<file path="config.mk">
export PLATFORM = asap7
export DESIGN_NAME = trigger_engine
export DESIGN_NICKNAME = d
export VERILOG_FILES = /design/src/rtl/trigger_pkg.sv /design/src/rtl/trigger_cond_eval.sv /design/src/rtl/trigger_engine.sv
export SDC_FILE = /design/constraint.sdc
export NUM_CORES = 1
export LEC_CHECK = 0
export ABC_AREA = 0
export BUFFER_PORTS_ARGS = -buffer_cell BUFx2_ASAP7_75t_R
export CAP_MARGIN = 20
export CORE_AREA = 1 1 11.3 11.5
export CORNER = BC
export CTS_BUF_LIST = BUFx16f_ASAP7_75t_R
export DETAILED_ROUTE_END_ITERATION = 8
export DIE_AREA = 0 0 12.3 12.5
export HOLD_SLACK_MARGIN = 10.0
export PLACE_DENSITY = 0.7
export SYNTH_ARGS = -nofsm -noshare
export SYNTH_HDL_FRONTEND = slang
export SYNTH_SLANG_ARGS = --single-unit
</file>
<file path="constraint.sdc">
# times in ps, capacitances in fF
create_clock -name clk_PLL -period 590 [get_ports clk_PLL]
set_input_delay 147.5 -clock clk_PLL [delete_from_list [all_inputs] [get_ports clk_PLL]]
set_output_delay 147.5 -clock clk_PLL [all_outputs]
set_load 5 [all_outputs]
</file>
<file path="src/rtl/trigger_pkg.sv">
// Shared definitions for the trigger engine: FSM state encoding and default
// sizing constants used by the top level and the condition evaluator.
package trigger_pkg;

  // Default sizing for the capture path.
  localparam int DEF_CHANNELS = 8;
  localparam int DEF_CNT_W    = 8;

  // FSM encoding, kept as plain constants so older tools can use them too.
  localparam int STATE_W = 2;
  localparam logic [STATE_W-1:0] ST_IDLE      = 2'd0;
  localparam logic [STATE_W-1:0] ST_PRIME     = 2'd1;
  localparam logic [STATE_W-1:0] ST_ARMED     = 2'd2;
  localparam logic [STATE_W-1:0] ST_TRIGGERED = 2'd3;

  typedef enum logic [STATE_W-1:0] {
    IDLE      = ST_IDLE,
    PRIME     = ST_PRIME,
    ARMED     = ST_ARMED,
    TRIGGERED = ST_TRIGGERED
  } state_e;

endpackage

</file>
<file path="src/rtl/trigger_cond_eval.sv">
// Combinational per-sample trigger condition. Each channel combines its
// enabled edge and level terms with AND; channels with no enabled term are
// left out of the AND/OR reduction. With no term enabled anywhere the
// condition is always true, so the first evaluated sample matches.
module trigger_cond_eval
  import trigger_pkg::*;
#(
  parameter int CHANNELS = DEF_CHANNELS
) (
  input  logic [CHANNELS-1:0] prev_i,
  input  logic [CHANNELS-1:0] new_i,
  input  logic [CHANNELS-1:0] edge_mask_i,
  input  logic [CHANNELS-1:0] edge_rise_i,
  input  logic [CHANNELS-1:0] level_mask_i,
  input  logic [CHANNELS-1:0] level_val_i,
  input  logic                mode_or_i,
  output logic                match_o
);

  logic [CHANNELS-1:0] chan_hit;
  logic [CHANNELS-1:0] chan_en;
  logic                none_en;
  logic                all_hit;
  logic                any_hit;

  genvar gi;
  generate
    for (gi = 0; gi < CHANNELS; gi++) begin : g_chan
      logic rise;
      logic fall;
      logic edge_hit;
      logic lvl_hit;
      assign rise     = ~prev_i[gi] & new_i[gi];
      assign fall     = prev_i[gi] & ~new_i[gi];
      assign edge_hit = edge_rise_i[gi] ? rise : fall;
      assign lvl_hit  = (new_i[gi] == level_val_i[gi]);
      // A disabled term is treated as satisfied so only enabled terms count.
      assign chan_hit[gi] = (~edge_mask_i[gi] | edge_hit) & (~level_mask_i[gi] | lvl_hit);
      assign chan_en[gi]  = edge_mask_i[gi] | level_mask_i[gi];
    end
  endgenerate

  assign none_en = ~(|chan_en);
  assign all_hit = &(chan_hit | ~chan_en);
  assign any_hit = |(chan_hit & chan_en);
  assign match_o = none_en | (mode_or_i ? any_hit : all_hit);

endmodule

</file>
<file path="src/rtl/trigger_engine.sv">
// Multi-channel trigger engine for the logic analyzer capture path.
// Samples pass through a synchroniser and a sample register with a valid
// strobe; an armed acquisition evaluates edge/level conditions per sample
// and fires a trigger pulse aligned with the data_valid of the sample that
// satisfied it.
// Build option: define TRIGGER_ENGINE_COUNT_EN to require match_count
// matches before firing; otherwise the first match fires and match_count
// is ignored.
module trigger_engine
  import trigger_pkg::*;
#(
  parameter int CHANNELS    = DEF_CHANNELS,
  parameter int SYNC_STAGES = 2,
  parameter int CNT_W       = DEF_CNT_W
) (
  input  logic                clk_PLL,
  input  logic                reset_n,
  input  logic                sample_en,
  input  logic [CHANNELS-1:0] data_in,
  input  logic                arm,
  input  logic                abort,
  input  logic [CHANNELS-1:0] edge_mask,
  input  logic [CHANNELS-1:0] edge_rise,
  input  logic [CHANNELS-1:0] level_mask,
  input  logic [CHANNELS-1:0] level_val,
  input  logic                mode_or,
  input  logic [CNT_W-1:0]    match_count,
  output logic [CHANNELS-1:0] data_out,
  output logic                data_valid,
  output logic                armed,
  output logic                trig_pulse,
  output logic                triggered
);

  logic [CHANNELS-1:0] sync_out;

  // Synchroniser runs every cycle so that sample_en only decimates the
  // already-synchronous stream and latency stays SYNC_STAGES + 1 cycles.
  genvar gi;
  generate
    if (SYNC_STAGES == 0) begin : g_nosync
      assign sync_out = data_in;
    end else begin : g_sync
      logic [CHANNELS-1:0] sync_q [SYNC_STAGES];
      for (gi = 0; gi < SYNC_STAGES; gi++) begin : g_stage
        logic [CHANNELS-1:0] stage_d;
        if (gi == 0) begin : g_first
          assign stage_d = data_in;
        end else begin : g_next
          assign stage_d = sync_q[gi-1];
        end
        // One synchroniser flop stage.
        always_ff @(posedge clk_PLL or negedge reset_n) begin
          if (!reset_n) begin
            sync_q[gi] <= '0;
          end else begin
            sync_q[gi] <= stage_d;
          end
        end
      end
      assign sync_out = sync_q[SYNC_STAGES-1];
    end
  endgenerate

  // Latched acquisition configuration.
  logic [CHANNELS-1:0] edge_mask_q;
  logic [CHANNELS-1:0] edge_rise_q;
  logic [CHANNELS-1:0] level_mask_q;
  logic [CHANNELS-1:0] level_val_q;
  logic                mode_or_q;

  // Sample path and FSM state.
  logic [CHANNELS-1:0] data_q;
  logic                valid_q;
  logic                trig_q;
  logic                trig_d;
  state_e              state_q;
  state_e              state_d;

  logic cfg_load;
  logic match;
  logic eval_en;
  logic eval_hit;
  logic count_done;

  // abort wins over arm, so a simultaneous pair never loads a new config.
  assign cfg_load = arm & ~abort;
  assign eval_en  = sample_en & ~arm & ~abort & (state_q == ARMED);
  assign eval_hit = eval_en & match;

  // data_q still holds the previous sample while the new one is presented,
  // so it doubles as the edge-detect history.
  trigger_cond_eval #(
    .CHANNELS (CHANNELS)
  ) u_cond_eval (
    .prev_i       (data_q),
    .new_i        (sync_out),
    .edge_mask_i  (edge_mask_q),
    .edge_rise_i  (edge_rise_q),
    .level_mask_i (level_mask_q),
    .level_val_i  (level_val_q),
    .mode_or_i    (mode_or_q),
    .match_o      (match)
  );

  // Capture the configuration on every accepted arm.
  always_ff @(posedge clk_PLL or negedge reset_n) begin
    if (!reset_n) begin
      edge_mask_q  <= '0;
      edge_rise_q  <= '0;
      level_mask_q <= '0;
      level_val_q  <= '0;
      mode_or_q    <= 1'b0;
    end else if (cfg_load) begin
      edge_mask_q  <= edge_mask;
      edge_rise_q  <= edge_rise;
      level_mask_q <= level_mask;
      level_val_q  <= level_val;
      mode_or_q    <= mode_or;
    end
  end

`ifdef TRIGGER_ENGINE_COUNT_EN
  localparam logic [CNT_W-1:0] CNT_ONE = CNT_W'(1);

  logic [CNT_W-1:0] match_count_q;
  logic [CNT_W-1:0] cnt_q;
  logic [CNT_W-1:0] cnt_d;
  logic [CNT_W-1:0] cnt_target;

  // Saturating increment; a zero request behaves like a request for one.
  always_comb begin
    cnt_d      = (cnt_q == {CNT_W{1'b1}}) ? cnt_q : cnt_q + CNT_ONE;
    cnt_target = (match_count_q == '0) ? CNT_ONE : match_count_q;
  end

  assign count_done = (cnt_d >= cnt_target);

  // Occurrence counter: cleared on arm/abort, bumped on each match.
  always_ff @(posedge clk_PLL or negedge reset_n) begin
    if (!reset_n) begin
      match_count_q <= '0;
      cnt_q         <= '0;
    end else begin
      if (cfg_load) begin
        match_count_q <= match_count;
      end
      if (cfg_load || abort) begin
        cnt_q <= '0;
      end else if (eval_hit) begin
        cnt_q <= cnt_d;
      end
    end
  end
`else
  // Without the counter the first match fires; match_count is left dangling.
  logic match_count_unused;
  assign match_count_unused = ^match_count;
  assign count_done         = 1'b1;
`endif

  // FSM next state and trigger pulse generation.
  always_comb begin
    state_d = state_q;
    trig_d  = 1'b0;
    if (abort) begin
      state_d = IDLE;
    end else if (arm) begin
      state_d = PRIME;
    end else if (sample_en) begin
      if (state_q == PRIME) begin
        state_d = ARMED;
      end else if (eval_hit && count_done) begin
        state_d = TRIGGERED;
        trig_d  = 1'b1;
      end
    end
  end

  // Sample register, valid strobe, trigger pulse and FSM state.
  always_ff @(posedge clk_PLL or negedge reset_n) begin
    if (!reset_n) begin
      data_q  <= '0;
      valid_q <= 1'b0;
      trig_q  <= 1'b0;
      state_q <= IDLE;
    end else begin
      if (sample_en) begin
        data_q <= sync_out;
      end
      valid_q <= sample_en;
      trig_q  <= trig_d;
      state_q <= state_d;
    end
  end

  assign data_out   = data_q;
  assign data_valid = valid_q;
  assign trig_pulse = trig_q;
  assign armed      = (state_q == PRIME) || (state_q == ARMED);
  assign triggered  = (state_q == TRIGGERED);

endmodule

</file>
<file path="asap7_excerpts/config.mk">
# From asap7/config.mk (excerpt)
# The design's config.mk overrides what is set with ?=.
export DONT_USE_CELLS          = *x1p*_ASAP7* *xp*_ASAP7*
export DONT_USE_CELLS          += SDF* ICG*
export MIN_ROUTING_LAYER       ?= M2
export MIN_CLK_ROUTING_LAYER   ?= M4
export MAX_ROUTING_LAYER       ?= M7
</file>
<file path="asap7_excerpts/tech.lef">
# From asap7/lef/asap7_tech_1x_201209.lef (excerpt)
LAYER M1
  TYPE ROUTING ;
  DIRECTION VERTICAL ;
  PITCH 0.036 ;
  WIDTH 0.018 ;
END M1
LAYER M2
  TYPE ROUTING ;
  DIRECTION HORIZONTAL ;
  WIDTH 0.018 ;
  PITCH 0.045 0.036 ;
END M2
LAYER M3
  TYPE ROUTING ;
  DIRECTION VERTICAL ;
  PITCH 0.036 ;
  WIDTH 0.018 ;
END M3
LAYER M4
  TYPE ROUTING ;
  DIRECTION HORIZONTAL ;
  PITCH 0.048 ;
  WIDTH 0.024 ;
END M4
LAYER M5
  TYPE ROUTING ;
  DIRECTION VERTICAL ;
  PITCH 0.048 ;
  WIDTH 0.024 ;
END M5
LAYER M6
  TYPE ROUTING ;
  DIRECTION HORIZONTAL ;
  PITCH 0.064 ;
  WIDTH 0.032 ;
END M6
LAYER M7
  TYPE ROUTING ;
  DIRECTION VERTICAL ;
  PITCH 0.064 ;
  WIDTH 0.032 ;
  TYPE ROUTING ;
  DIRECTION VERTICAL ;
END M7
# From asap7/lef/asap7sc7p5t_28_R_1x_220121a.lef (excerpt)
SITE asap7sc7p5t
  CLASS CORE ;
  SIZE 0.054 BY 0.270 ;
END asap7sc7p5t
</file>
<file path="asap7_excerpts/setRC.tcl">
# From asap7/setRC.tcl (excerpt)
# kohm/um and fF/um, for estimates until the routed wires are extracted.
set_layer_rc -layer M2 -resistance 4.62311E-02 -capacitance 1.84542E-01
set_layer_rc -layer M3 -resistance 3.63251E-02 -capacitance 1.53955E-01
set_layer_rc -layer M4 -resistance 2.03083E-02 -capacitance 1.89434E-01
set_layer_rc -layer M5 -resistance 1.93005E-02 -capacitance 1.71593E-01
set_layer_rc -layer M6 -resistance 1.18619E-02 -capacitance 1.76146E-01
set_layer_rc -layer M7 -resistance 1.25311E-02 -capacitance 1.47030E-01
set_wire_rc -signal -resistance 3.23151E-02 -capacitance 1.73323E-01
set_wire_rc -clock -resistance 5.13971E-02 -capacitance 1.44549E-01
</file>
<file path="asap7_excerpts/cells.lib">
/* An excerpt, not the whole library; the values are those that the flow read. Cells: for some kinds
   of gate, the type with the most instances after synthesis (run 1). It also covers part of the
   worst setup path after layout (run 1). Some of that path's arcs have their delay table, with only
   the index points near the path's slews and loads. Where several tables fit an arc's edges, the
   slowest sets its delay; tables that set no delay on this path are left out. The other tables are
   samples, cut to their first index points. Units and nominal conditions, the same in each file,
   are given once. Other cells, attributes and tables are omitted. */
/* asap7/lib/NLDM/asap7sc7p5t_AO_RVT_FF_nldm_211120.lib.gz */
library (asap7sc7p5t_AO_RVT_FF_nldm_211120) {
  delay_model : table_lookup;
  capacitive_load_unit (1,ff);
  leakage_power_unit : "1pW";
  time_unit : "1ps";
  voltage_unit : "1V";
  nom_temperature : 0;
  nom_voltage : 0.77;
  operating_conditions (PVT_0P77V_0C) {
    process : 1;
    temperature : 0;
    voltage : 0.77;
  }
  lu_table_template (delay_template_7x7_x1) {
    variable_1 : input_net_transition;
    variable_2 : total_output_net_capacitance;
  }
  cell (AO21x1_ASAP7_75t_R) {
    area : 0.08748;
    leakage_power () {
      value : 82.0151;
    }
    pin (Y) {
      direction : output;
      function : "(A1 * A2) + (B)";
      timing () {
        related_pin : "B";
        timing_sense : positive_unate;
        timing_type : combinational;
        when : "(!A1 * A2)";
        cell_fall (delay_template_7x7_x1) {
          index_1 ("20, 40, 80");
          index_2 ("0.72, 1.44");
          values ( \
            "18.1893, 20.3957", \
            "21.4145, 23.7052", \
            "26.231, 28.6314" \
          );
        }
      }
    }
    pin (A1) {
      direction : input;
      capacitance : 0.620008;
    }
    pin (A2) {
      direction : input;
      capacitance : 0.634173;
    }
    pin (B) {
      direction : input;
      capacitance : 0.634463;
    }
  }
}
/* asap7/lib/NLDM/asap7sc7p5t_INVBUF_RVT_FF_nldm_220122.lib.gz */
library (asap7sc7p5t_INVBUF_RVT_FF_nldm_211120) {
  lu_table_template (delay_template_7x7_x1) {
    variable_1 : input_net_transition;
    variable_2 : total_output_net_capacitance;
  }
  cell (BUFx2_ASAP7_75t_R) {
    area : 0.0729;
    pin (Y) {
      direction : output;
      function : "A";
      timing () {
        related_pin : "A";
        timing_sense : positive_unate;
        timing_type : combinational;
        cell_fall (delay_template_7x7_x1) {
          index_1 ("5, 10");
          index_2 ("1.44, 2.88");
          values ( \
            "13.3951, 15.6055", \
            "15.033, 17.2451" \
          );
        }
      }
    }
    pin (A) {
      direction : input;
      capacitance : 0.577042;
    }
  }
  cell (INVx1_ASAP7_75t_R) {
    area : 0.04374;
    leakage_power () {
      value : 32.6162;
    }
    pin (Y) {
      direction : output;
      function : "!A";
    }
    pin (A) {
      direction : input;
      capacitance : 0.683716;
    }
  }
}
/* asap7/lib/NLDM/asap7sc7p5t_SIMPLE_RVT_FF_nldm_211120.lib.gz */
library (asap7sc7p5t_SIMPLE_RVT_FF_nldm_250407) {
  lu_table_template (delay_template_7x7) {
    variable_1 : input_net_transition;
    variable_2 : total_output_net_capacitance;
  }
  cell (AND2x2_ASAP7_75t_R) {
    area : 0.08748;
    pin (Y) {
      direction : output;
      function : "(A * B)";
      timing () {
        related_pin : "A";
        timing_sense : positive_unate;
        timing_type : combinational;
        cell_rise (delay_template_7x7) {
          index_1 ("10, 20");
          index_2 ("23.04, 46.08, 92.16");
          values ( \
            "45.7243, 76.1816, 136.974", \
            "47.51, 77.9639, 138.773" \
          );
        }
      }
    }
    pin (A) {
      direction : input;
      capacitance : 0.565527;
    }
    pin (B) {
      direction : input;
      capacitance : 0.577011;
    }
  }
  cell (NOR2x1_ASAP7_75t_R) {
    area : 0.08748;
    cell_leakage_power : 45.8729;
    leakage_power () {
      value : 45.8729;
    }
    pin (Y) {
      direction : output;
      function : "(!A * !B)";
      timing () {
        related_pin : "B";
        timing_sense : negative_unate;
        timing_type : combinational;
        cell_fall (delay_template_7x7) {
          index_1 ("80, 160, 320");
          index_2 ("0.72, 1.44");
          values ( \
            "14.1667, 18.6409", \
            "18.2503, 24.149", \
            "23.5388, 31.4111" \
          );
        }
      }
    }
    pin (A) {
      direction : input;
      capacitance : 1.08944;
    }
    pin (B) {
      direction : input;
      capacitance : 1.10419;
    }
  }
}
/* asap7/lib/NLDM/asap7sc7p5t_SEQ_RVT_FF_nldm_220123.lib */
library (asap7sc7p5t_SEQ_RVT_FF_nldm_220123) {
  power_lut_template (passive_power_template_7x1) {
    variable_1 : input_transition_time;
  }
  cell (DFFASRHQNx1_ASAP7_75t_R) {
    area : 0.37908;
    leakage_power () {
      value : 190.671;
    }
    pin (QN) {
      direction : output;
      function : "IQN";
    }
    pin (CLK) {
      direction : input;
      capacitance : 0.503152;
      internal_power () {
        when : "(!D * !RESETN * !SETN * !QN)";
        rise_power (passive_power_template_7x1) {
          index_1 ("5, 10");
          values ( \
            "0.3345, 0.32966" \
          );
        }
      }
    }
    pin (D) {
      direction : input;
      capacitance : 0.623429;
    }
    pin (RESETN) {
      direction : input;
      capacitance : 0.802909;
    }
    pin (SETN) {
      direction : input;
      capacitance : 1.16446;
    }
    ff (IQN,IQNN) {
      clear : "!SETN";
      clocked_on : "CLK";
      next_state : "!D";
      preset : "!RESETN";
    }
  }
}
</file>
Yosys cells after proc, flatten, opt, wreduce, memory -nomap -nowiden. Cells that the tools add are included.

Register bits after elaboration: 61. Latch bits: 0. Bits in writable memories: 0. ROM bits: 0. Input bits: 54. Output and inout port bits: 12. Logic and storage cells: 140. Memories: 0.

Add/subtract/negate cells: 0. $mul: 0. Divide/modulo/power cells: 0. Order comparisons: 0. Eq/ne operators: 11. Shift operators: 0. Multiplexer cells: 19. Bitwise gates (word level): 92. Reductions and logical operators: 7.

Operators with widths (number): 1-bit NOT (35); 1-bit bitwise AND (29); 1-bit OR (25); 8-bit OR reduction (2); 1-bit 2-to-1 mux (14); 2-bit 2-to-1 mux (5); 8-bit bitwise AND (1); 1-bit == test (8); 8-bit NOT (1); 8-bit OR (1); 8-bit AND reduction (1); 2-bit == test (second input constant) (2); 4-bit nonzero test (1); 3-bit nonzero test (1); 2-bit by 1-bit == test with 1-bit output (second input constant) (1); 2-bit AND reduction (1); 1-bit logical OR (1).

Logic depth before layout (Yosys ltp). Gate-level depths: netlist (run 1).

Word-level depth: 15. Gate-level depth with buffers: 7. Mapped depth without buffers: 7.

By module. From an unflattened synthesis (run 1), not the netlist that was laid out.

Cells, all modules: 302. Area total of the unflattened synthesis: 43.696 um^2.

By module, submodules not included: trigger_engine (instances 1, cells an instance 228, area each 36.056 um^2, sequential area each 23.124 um^2); trigger_cond_eval (instances 1, cells an instance 74, area each 7.640 um^2, sequential area each 0.000 um^2).

Worst setup path after synthesis (run 1). No wires, ideal clock.

Path kind: input port to flip-flop. Start point: input sample_en. End point: register state_q[0]. Setup time: 14.7 ps. Arrival: 246.1 ps. Required time: 575.3 ps. Slack: 329.2 ps. Stages on the path: 4. Buffers on the path: 1. Path through: BUFx4 -> AND5x1 -> AND4x1 -> OA31x2.

Word-level cells in the longest chain between the ends: 6. Elaborated cells between the ends (all ways): 7. Classes of those cells: bitwise: 4; reduce/logical: 3.

RTL lines: start: declaration (RTL line trigger_engine.sv:18) `input logic sample_en,`; 1-bit bitwise AND (3 in series) (RTL line trigger_engine.sv:88) `assign eval_en = sample_en & ~arm & ~abort & (state_q == ARMED);`; 1-bit bitwise AND (RTL line trigger_engine.sv:89) `assign eval_hit = eval_en & match;`; 4-bit nonzero test (no line); 2-bit AND reduction (no line) *; end signal: assignment (RTL line trigger_engine.sv:193) `state_q <= state_d;`; end: declaration (RTL line trigger_engine.sv:77) `state_e state_q;`.

Mark *: on every way between the ends. The rest lies on a longest branch, timed or not. A chain may end at the register's enable or synchronous reset.

Final worst setup path (run 1).
Start point: input abort. End point: register edge_rise_q[1].

Word-level cells in the longest chain between the ends: 2.

RTL lines: start: declaration (RTL line trigger_engine.sv:21) `input logic abort,`; 1-bit NOT (RTL line trigger_engine.sv:87) `assign cfg_load = arm & ~abort;`; 1-bit bitwise AND (RTL line trigger_engine.sv:87); end signal: assignment (RTL line trigger_engine.sv:116) `edge_rise_q <= edge_rise;`; end: declaration (RTL line trigger_engine.sv:67) `logic [CHANNELS-1:0] edge_rise_q;`.

Every way passes these cells.

Cells and area after synthesis (run 1), for the excerpt's cell types.
Cells by type: DFFASRHQNx1 (number 61, area 23.124 um^2); NOR2x1 (number 42, area 3.674 um^2); AO21x1 (number 34, area 2.974 um^2); INVx1 (number 20, area 0.875 um^2); BUFx2 (number 8, area 0.583 um^2); AND2x2 (number 7, area 0.612 um^2); types not in the excerpt (24) (number 83, area 9.550 um^2); total (number 255, area 41.393 um^2).

Worst setup path after layout (run 1), arc by arc. Loads are pin plus wire capacitance. Wire resistance can move a delay away from a plain table lookup.

Path kind: input port to flip-flop. Arrival at the input port: 147.5 ps.

Arcs: BUFx2 (arc A to Y, edges fall to fall, input wire delay 0.0 ps, slew at the input 0.1 ps, load capacitance 2.53 fF, arc delay 13.3 ps, arrival at the output 160.8 ps); INVx1 (arc A to Y, edges fall to rise, input wire delay 0.4 ps, slew at the input 10.0 ps, load capacitance 1.36 fF, arc delay 8.5 ps, arrival at the output 169.7 ps); AND2x2 (arc A to Y, edges rise to rise, input wire delay 0.1 ps, slew at the input 10.9 ps, load capacitance 65.37 fF, arc delay 93.3 ps, arrival at the output 263.1 ps); NOR2x1 (arc B to Y, edges rise to fall, input wire delay 20.7 ps, slew at the input 223.7 ps, load capacitance 0.82 fF, arc delay 21.2 ps, arrival at the output 305.0 ps); AO21x1 (arc B to Y, edges fall to fall, input wire delay 0.0 ps, slew at the input 31.7 ps, load capacitance 0.71 fF, arc delay 20.0 ps, arrival at the output 325.1 ps).

Arrival: 325.2 ps. Required time: 619.1 ps. Slack: 293.9 ps.

==> out/metrics.csv, run 1 <==
stage,metric,value,unit
setup_path,critical_path.max_stage_delay,93,ps
yosys,async_reset_ff_frac,1.000,
global_route,first_global_vias,2634,
placement,numPlacedInstances,439,
timing,timing.slew.headroom,0.2948,
timing,fin_tns_setup,0,ps
yosys,synth.yosys.seq_area_share,0.5586,
setup_path,critical_path.cell_chain,BUFx2 > INVx1 > AND2x2 > NOR2x1 > AO21x1,
cts,clk_latency,38,ps
cells_and_area,antenna_diode_instance_count,0,
power,report.power.total,0.0004542,W
setup_path,maximum_net_fanout_on_the_critical_path,66,
yosys,synth-main-ff-cell,DFFASRHQNx1_ASAP7_75t_R,
placement,gp_congestion,0.5464,
power,max-vdd-ir-drop,0.003304,V
timing,slew_violations,0,
cells_and_area,share_of_final_layout_standard_cells_stronger_than_drive_strength_1,0.3122,
routing,vias_per_cell,5.736,
worst_hold_path,hold_path_depth,1,
global_route,grt_first_pass_wirelength,1.208,mm
setup_path,worst_setup_path_end_kind,flip-flop,
cts,cts_tree,done,
floorplanning,die_height,12.50,microns
routing,drc_errors,0,
yosys,area_share_of_xor_xnor_cells_in_the_synthesized_design,0.03522,
timing,worst_clock_skew,4.144,ps
worst_hold_path,hold_path_origin,g_sync.g_stage[1].stage_d[0],
routing,routed_len_inst,1.634,microns
floorplanning,die_width,12.30,microns
timing,finalSetupViolations,0,
placement,place.port_buffers,57,
run,maxCapViolCount,0,
setup_path,cp.arrival,325,ps
yosys,synth_compound_gate_area_share,0.1603,
routing,dr.first_iter.drc_count,81,
worst_hold_path,hold_path.class,flip-flop to flip-flop,
floorplanning,std_cell_rows,38,
floorplanning,start_util,0.3932,
cts,cts_hold_buf,0,
setup_path,r2r_end,state_q[0],
floorplanning,die_area,153.8,sq um
yosys,largest_family_of_logic_cells_by_synthesized_area,simple AND/OR/NAND/NOR gates,
power,power.density_cell_area,8585,nW/um^2
yosys,post_synth_and_or_nand_nor_area_fraction,0.1994,
cts,clk_path_buf_depth,2,
timing,top_achievable_clock_speed,3377,MHz
setup_path,worstReg2RegStart,level_mask_q[3],
cts,clock_root_buffer,BUFx16f_ASAP7_75t_R,
setup_path,ff2ff_path_depth,6,
power,power.static_leakage,24.29,nW
yosys,synth_cells,255,
timing,finalCritPeriodShare,0.5019,
yosys,postSynthRegisterBits,61,
global_route,pin_count_of_the_biggest_net_entering_global_routing,67,
timing,final_hold_viol_count,0,
routing,route.antenna.remaining_nets,0,
cts,cts_setup_buffers,0,
yosys,synthAdderAreaFrac,0,
cts,clock_pin_slew_on_the_worst_setup_and_hold_paths,8,ps
setup_path,timing.setup.critical_path_class,primary input to flip-flop,
cts,numCtsBuffers,9,
cells_and_area,flow.area_growth_from_synthesis,27.83,%
outcome,run_status,finished clean,
cts,maximum_level_of_the_cts_h_tree,3,
setup_path,regToRegSetupSlack,380,ps
cts,post_cts_resize_count,0,
routing,firstDrtPassIters,4,
routing,vias,2604,
yosys,syn-mean-instance-area,0.1623,sq um
cts,clock_sinks,61,
global_route,total_global_route_track_usage,0.06290,
placement,dpl.hpwl,537.7,microns
cells_and_area,layoutNonFillerInstCount,454,
timing,grt_setup_unrepaired,false,
yosys,yosysWarnings,1,
global_route,grt_overflow_total,0,
setup_path,cp.required,619,ps
routing,finalWirelength,742,microns
setup_path,start_kind,primary input,
timing,worstMarginPinSlew,225.7,ps
setup_path,timing.critical_path.slowest_stage_cell,AND2x2_ASAP7_75t_R,
floorplanning,design.core.area,105.3,sq um
worst_hold_path,whs_endpoint,sync_out[0],
floorplanning,ioPinCount,66,
yosys,ys_types,30,
cells_and_area,final_net_count,428,
timing,period_needed,296.1,ps
yosys,synth.cell_area,41.39,sq um
-- stage by stage --
stage               instance area (sq um)  worst slack [ps]  hold WS, ps    util
global placement                    49.70             268.7        31.08  0.4722
finish                              52.91             293.9        29.86  0.5026
CTS                                 52.91             302.8        29.15  0.5026
detailed placement                  49.70             266.3        31.05  0.4722
floorplan                           44.02             329.2        30.83       -
global route                        52.91             288.5        31.40  0.5026
-- state kept, by name, summed over array words and instances, names as in the netlist --
name and flops:
data_out 8, edge_mask_q 8, edge_rise_q 8, g_sync.g_stage.stage_d 8, level_mask_q 8, level_val_q 8, sync_out 8, state_q 2
data_valid 1, mode_or_q 1, trig_pulse 1
-- report_power, final --
group	total, W	internal, W	switching (W)
clock	0.000211	0.000141	0.0000703
combinational	0.0000808	0.0000449	0.0000359
sequential	0.000163	0.000143	0.0000194
-- critical path: cells and delay by family --
kind	cells	cell delay (ps)
buf+inv	2	22
simple gates	2	115
compound gates	1	20
-- area by class of cell --
type | count | area [sq um]
Fill cell | 568 | 52.36
Sequential cell | 61 | 23.12
Multi-Input combinational cell | 160 | 16.34
Timing Repair Buffer | 57 | 4.155
Clock buffer | 9 | 2.887
Tie cell | 61 | 2.668
Tap cell | 76 | 2.216
Inverter | 24 | 1.196
Clock inverter | 6 | 0.3208
-- cell families (layout without fill, tap and decap cells) --
| family | after synthesis | in the layout |
|---|---|---|
| and+or+nand+nor | 90 | 90 |
| AOI/OAI and AO/OA | 61 | 61 |
| DFF | 61 | 61 |
| buffers and inverters | 33 | 96 |
| xor gates and xnor gates | 9 | 9 |
| other | 1 | 61 |
-- placed cells by master, fill, tap and decap left out --
| master | n |
|---|---|
| OA22x2_ASAP7_75t_R | 1 |
| OR4x1_ASAP7_75t_R | 1 |
| AND5x1_ASAP7_75t_R | 2 |
| OR3x2_ASAP7_75t_R | 1 |
| AND4x1_ASAP7_75t_R | 7 |
| BUFx2_ASAP7_75t_R | 57 |
| AO221x1_ASAP7_75t_R | 3 |
| XNOR2x1_ASAP7_75t_R | 1 |
| BUFx16f_ASAP7_75t_R | 9 |
| INVx2_ASAP7_75t_R | 4 |
| INVx4_ASAP7_75t_R | 2 |
| AO32x1_ASAP7_75t_R | 3 |
| AO21x1_ASAP7_75t_R | 34 |
| XOR2x2_ASAP7_75t_R | 1 |
| NOR3x1_ASAP7_75t_R | 1 |
| OA31x2_ASAP7_75t_R | 4 |
| XNOR2x2_ASAP7_75t_R | 7 |
| OA21x2_ASAP7_75t_R | 10 |
| INVx3_ASAP7_75t_R | 2 |
| TIEHIx1_ASAP7_75t_R | 61 |
| NOR2x1_ASAP7_75t_R | 42 |
| AND2x2_ASAP7_75t_R | 7 |
| INVx1_ASAP7_75t_R | 22 |
| AND2x4_ASAP7_75t_R | 2 |
| DFFASRHQNx1_ASAP7_75t_R | 61 |
| OA211x2_ASAP7_75t_R | 3 |
| OR2x2_ASAP7_75t_R | 5 |
| NAND2x1_ASAP7_75t_R | 16 |
| AO221x2_ASAP7_75t_R | 3 |
| AND3x1_ASAP7_75t_R | 2 |
| OR3x1_ASAP7_75t_R | 4 |
-- cell usage after synthesis (all sizes together), types with 3 or more instances --
| library cell | n | area, sq um |
|---|---|---|
| OA211 | 3 | 0.3499 |
| AO221 | 6 | 0.9185 |
| NOR2 | 42 | 3.674 |
| AO32 | 3 | 0.3499 |
| BUF | 9 | 0.6853 |
| INV | 24 | 1.196 |
| AND4 | 7 | 0.7144 |
| OA21 | 10 | 1.021 |
| AND2 | 9 | 0.9040 |
| DFFASRHQN | 61 | 23.12 |
| XNOR2 | 8 | 1.298 |
| OA31 | 4 | 0.8748 |
| OR2 | 5 | 0.4374 |
| OR3 | 5 | 0.4520 |
| NAND2 | 16 | 1.400 |
| AO21 | 34 | 2.974 |
-- metal layers --
metal / track usage / vias to the layer above / routed length [microns]
M2: 0.1304 / 1415 / 278
M5: 0.02917 / 0 / 38
M1: - / 1026 / -
M7: 0 / - / 0
M4: 0.02775 / 41 / 66
M6: 0 / 0 / 0
M3: 0.1231 / 122 / 358
-- worst max-delay path by stage --
stage	cells past startpoint	start	endpoint
after CTS	5	abort	edge_rise_q[1]
after global routing	5	abort	edge_rise_q[3]
after global placement	5	abort	edge_rise_q[1]
after floorplan	4	sample_en	state_q[0]
after detailed placement	5	abort	edge_rise_q[1]
final	5	abort	edge_rise_q[1]
Note: power is estimated with default switching activity, not from simulation.
==> inputs of run 2 (changes only) <==
- ABC_AREA: 0 -> 1
- CORE_AREA: 1 1 11.3 11.5 -> 1 1 12.2 12.4
- DIE_AREA: 0 0 12.3 12.5 -> 0 0 13.2 13.4
- PLACE_DENSITY: 0.7 -> 0.71
- clock period: 590 -> 245 ps (I/O delays scaled with it)
==> run 2 against run 1 <==
Area after synthesis increased by 19%; sequential share of layout area decreased by 5.7 points; via count increased by 24%; non-clock buffer count increased by 5; register-to-register slack got worse by 340 ps; clock skew decreased by 1.5 ps; global-route usage increased by 0.14 points.
==> out/metrics.csv, run 2 <==
stage,metric,value,unit
outcome,run_status,finished clean,
cts,post_cts_resize_count,0,
timing,worstMarginPinSlew,72.58,ps
cells_and_area,layout.cells.most_common_list,"DFFASRHQNx1_ASAP7_75t_R, TIEHIx1_ASAP7_75t_R, BUFx2_ASAP7_75t_R",
setup_path,regToRegSetupSlack,42,ps
setup_path,cp.required,266,ps
timing,fin_ws,42.20,ps
setup_path,r2r_end,state_q[0],
worst_hold_path,whs_endpoint,g_sync.g_stage[1].stage_d[4],
timing,hold-worst-slack,23.87,ps
placement,dpl.hpwl,666.9,microns
cts,clk_path_buf_depth,2,
setup_path,worst_setup_path_end_kind,flip-flop,
floorplanning,die_area,176.9,sq um
routing,drc_errors,0,
timing,top_achievable_clock_speed,4931,MHz
floorplanning,design.core.area,123.1,sq um
setup_path,start_kind,flip-flop,
cts,clock_root_buffer,BUFx16f_ASAP7_75t_R,
cells_and_area,layoutNonFillerInstCount,556,
floorplanning,ioPinCount,66,
timing,timing.slew.headroom,0.7732,
yosys,synth_cells,348,
routing,vias,3218,
floorplanning,start_util,0.3985,
cells_and_area,post-route-util,0.4944,
placement,gp_congestion,0.5445,
timing,grt_setup_unrepaired,false,
timing,period_needed,202.8,ps
cells_and_area,share_of_final_layout_standard_cells_stronger_than_drive_strength_1,0.2743,
timing,finalCritPeriodShare,0.8278,
global_route,total_global_route_track_usage,0.06433,
cts,cts_hold_buf,0,
cells_and_area,number_of_fill_cells_in_the_layout,664,
yosys,synthTopCellsByCount,"DFFASRHQNx1_ASAP7_75t_R, INVx1_ASAP7_75t_R, NAND2x1_ASAP7_75t_R, OAI21x1_ASAP7_75t_R, OA21x2_ASAP7_75t_R",
cells_and_area,multi_input_area,21.75,sq um
setup_path,critical-path-top-delay-family,compound AO/OA/AOI/OAI gates,
setup_path,worstReg2RegStart,sync_out[6],
yosys,synth.cell_area,49.08,sq um
routing,route.antenna.remaining_nets,0,
timing,worst_clock_skew,2.635,ps
setup_path,cp.arrival,224,ps
run,maxCapViolCount,0,
yosys,syn-mean-instance-area,0.1410,sq um
placement,numPlacedInstances,540,
yosys,synth_top_area_cell,DFFASRHQNx1_ASAP7_75t_R,
placement,place.port_buffers,57,
global_route,first_global_vias,3111,
floorplanning,std_cell_rows,41,
timing,finalSetupViolations,0,
setup_path,timing.critical_path.slowest_stage_cell,DFFASRHQNx1_ASAP7_75t_R,
routing,finalWirelength,876,microns
power,max-vdd-ir-drop,0.006563,V
yosys,ys_types,26,
setup_path,timing.critical_path.mode_cell,OAI21x1_ASAP7_75t_R,
cells_and_area,antenna_diode_instance_count,0,
global_route,grt_first_pass_wirelength,1.437,mm
worst_hold_path,hold_path_origin,data_in[4],
yosys,synth-main-ff-cell,DFFASRHQNx1_ASAP7_75t_R,
cells_and_area,layout.area.seq,23.12,sq um
yosys,synth_top_area_frac,0.4712,
setup_path,timing.setup.critical_path_class,flip-flop to flip-flop,
timing,fin_tns_setup,0,ps
setup_path,critical_path.n_buffers_inverters,2,
cts,clock_sinks,61,
placement,dp_slack,42.77,ps
setup_path,critical_path.max_stage_delay,57,ps
cts,cts_setup_buffers,0,
yosys,yosysWarnings,1,
cts,clock_pin_slew_on_the_worst_setup_and_hold_paths,8,ps
cells_and_area,final_net_count,523,
yosys,async_reset_ff_frac,1.000,
timing,slew_violations,0,
power,power.static_leakage,28.62,nW
cts,maximum_level_of_the_cts_h_tree,3,
setup_path,ff2ff_path_depth,10,
setup_path,critical_path.cell_chain,OAI21x1 > INVx1 > OAI21x1 > NAND2x1 > OR3x1 > INVx1 > AOI21x1 > AOI21x1 > OAI21x1 > NAND2x2,
worst_hold_path,hold_path_depth,1,
power,power.density_cell_area,19430,nW/um^2
cells_and_area,flow.area_growth_from_synthesis,24.06,%
yosys,synth_area_leaders,"DFFASRHQNx1_ASAP7_75t_R, NAND2x1_ASAP7_75t_R, OAI21x1_ASAP7_75t_R",
cts,numCtsBuffers,9,
routing,routed_len_inst,1.576,microns
global_route,grt_overflow_total,0,
worst_hold_path,hold_path.class,primary input to flip-flop,
yosys,post-synth-top-count-cell,DFFASRHQNx1_ASAP7_75t_R,
routing,firstDrtPassIters,3,
floorplanning,die_height,13.40,microns
yosys,synth.yosys.seq_area_share,0.4712,
yosys,postSynthRegisterBits,61,
global_route,pin_count_of_the_biggest_net_entering_global_routing,46,
cts,cts_tree,done,
cts,clk_latency,36,ps
routing,vias_per_cell,5.788,
setup_path,maximum_net_fanout_on_the_critical_path,5,
timing,final_hold_viol_count,0,
routing,dr.first_iter.drc_count,67,
floorplanning,die_width,13.20,microns
## run 2: cell types whose count changed in the layout (fill, tap and decap cells not counted), moves of 6 or more
cell,previous run,this run
INVx1_ASAP7_75t_R,22,55
OAI21x1_ASAP7_75t_R,0,28
AOI21x1_ASAP7_75t_R,0,24
NAND2x1_ASAP7_75t_R,16,40
NOR2x1_ASAP7_75t_R,42,20
AND3x1_ASAP7_75t_R,2,19
AO21x1_ASAP7_75t_R,34,18
OA21x2_ASAP7_75t_R,10,26
NAND3x1_ASAP7_75t_R,0,10
XNOR2x2_ASAP7_75t_R,7,0
AND4x1_ASAP7_75t_R,7,1
## run 2: layout make-up
type | instances | area share
flip-flops and latches | 61 | 0.3798
repair buffers | 62 | 0.07639
clock buffers | 9 | 0.04741
well taps | 82 | 0.03927
inverters | 63 | 0.05029
clock inverters | 7 | 0.005747
tie cells | 61 | 0.04382
multi-input cells | 211 | 0.3573
## run 2: per-stage QoR
step	power [W]	cell area, sq um
floorplan	0.0006274	51.70
global placement	0.0006733	57.65
detailed placement	0.0006775	57.65
CTS	0.001189	60.89
global route	0.001218	60.89
finish	0.001183	60.89
## run 2: kinds of logic (layout without fill, tap and decap cells)
kind of cell              count (synthesis)  after routing  share of synthesized area
AOI/OAI and AO/OA                        97             97                     0.2121
xor gates and xnor gates                  1              1                   0.003268
other                                     1             61                  0.0008913
DFF                                      61             61                     0.4712
and+or+nand+nor                         113            113                     0.2279
buffers and inverters                    75            141                    0.08467
## run 2: per-layer routing
layer | vias to the layer above | global-route usage | wire, microns
M7 | - | 0 | 0
M6 | 0 | 0 | 0
M5 | 0 | 0.02929 | 39
M4 | 40 | 0.02561 | 72
M3 | 131 | 0.1231 | 417
M2 | 1757 | 0.1400 | 347
M1 | 1290 | - | -
## run 2: how the worst max path moves through the flow
stage                           start          to  cells after the start
after floorplan           data_out[5]  state_q[0]                     10
after global placement            arm  state_q[0]                      7
after detailed placement          arm  state_q[0]                      7
after CTS                 sync_out[6]  state_q[0]                     10
after global routing      sync_out[5]  state_q[0]                     11
final                     sync_out[6]  state_q[0]                     10
## run 2: power breakdown
part	internal [W]	switching (W)	total, W
logic	0.000116	0.000156	0.000272
registers	0.000352	0.0000494	0.000401
clock network	0.000339	0.000171	0.000510
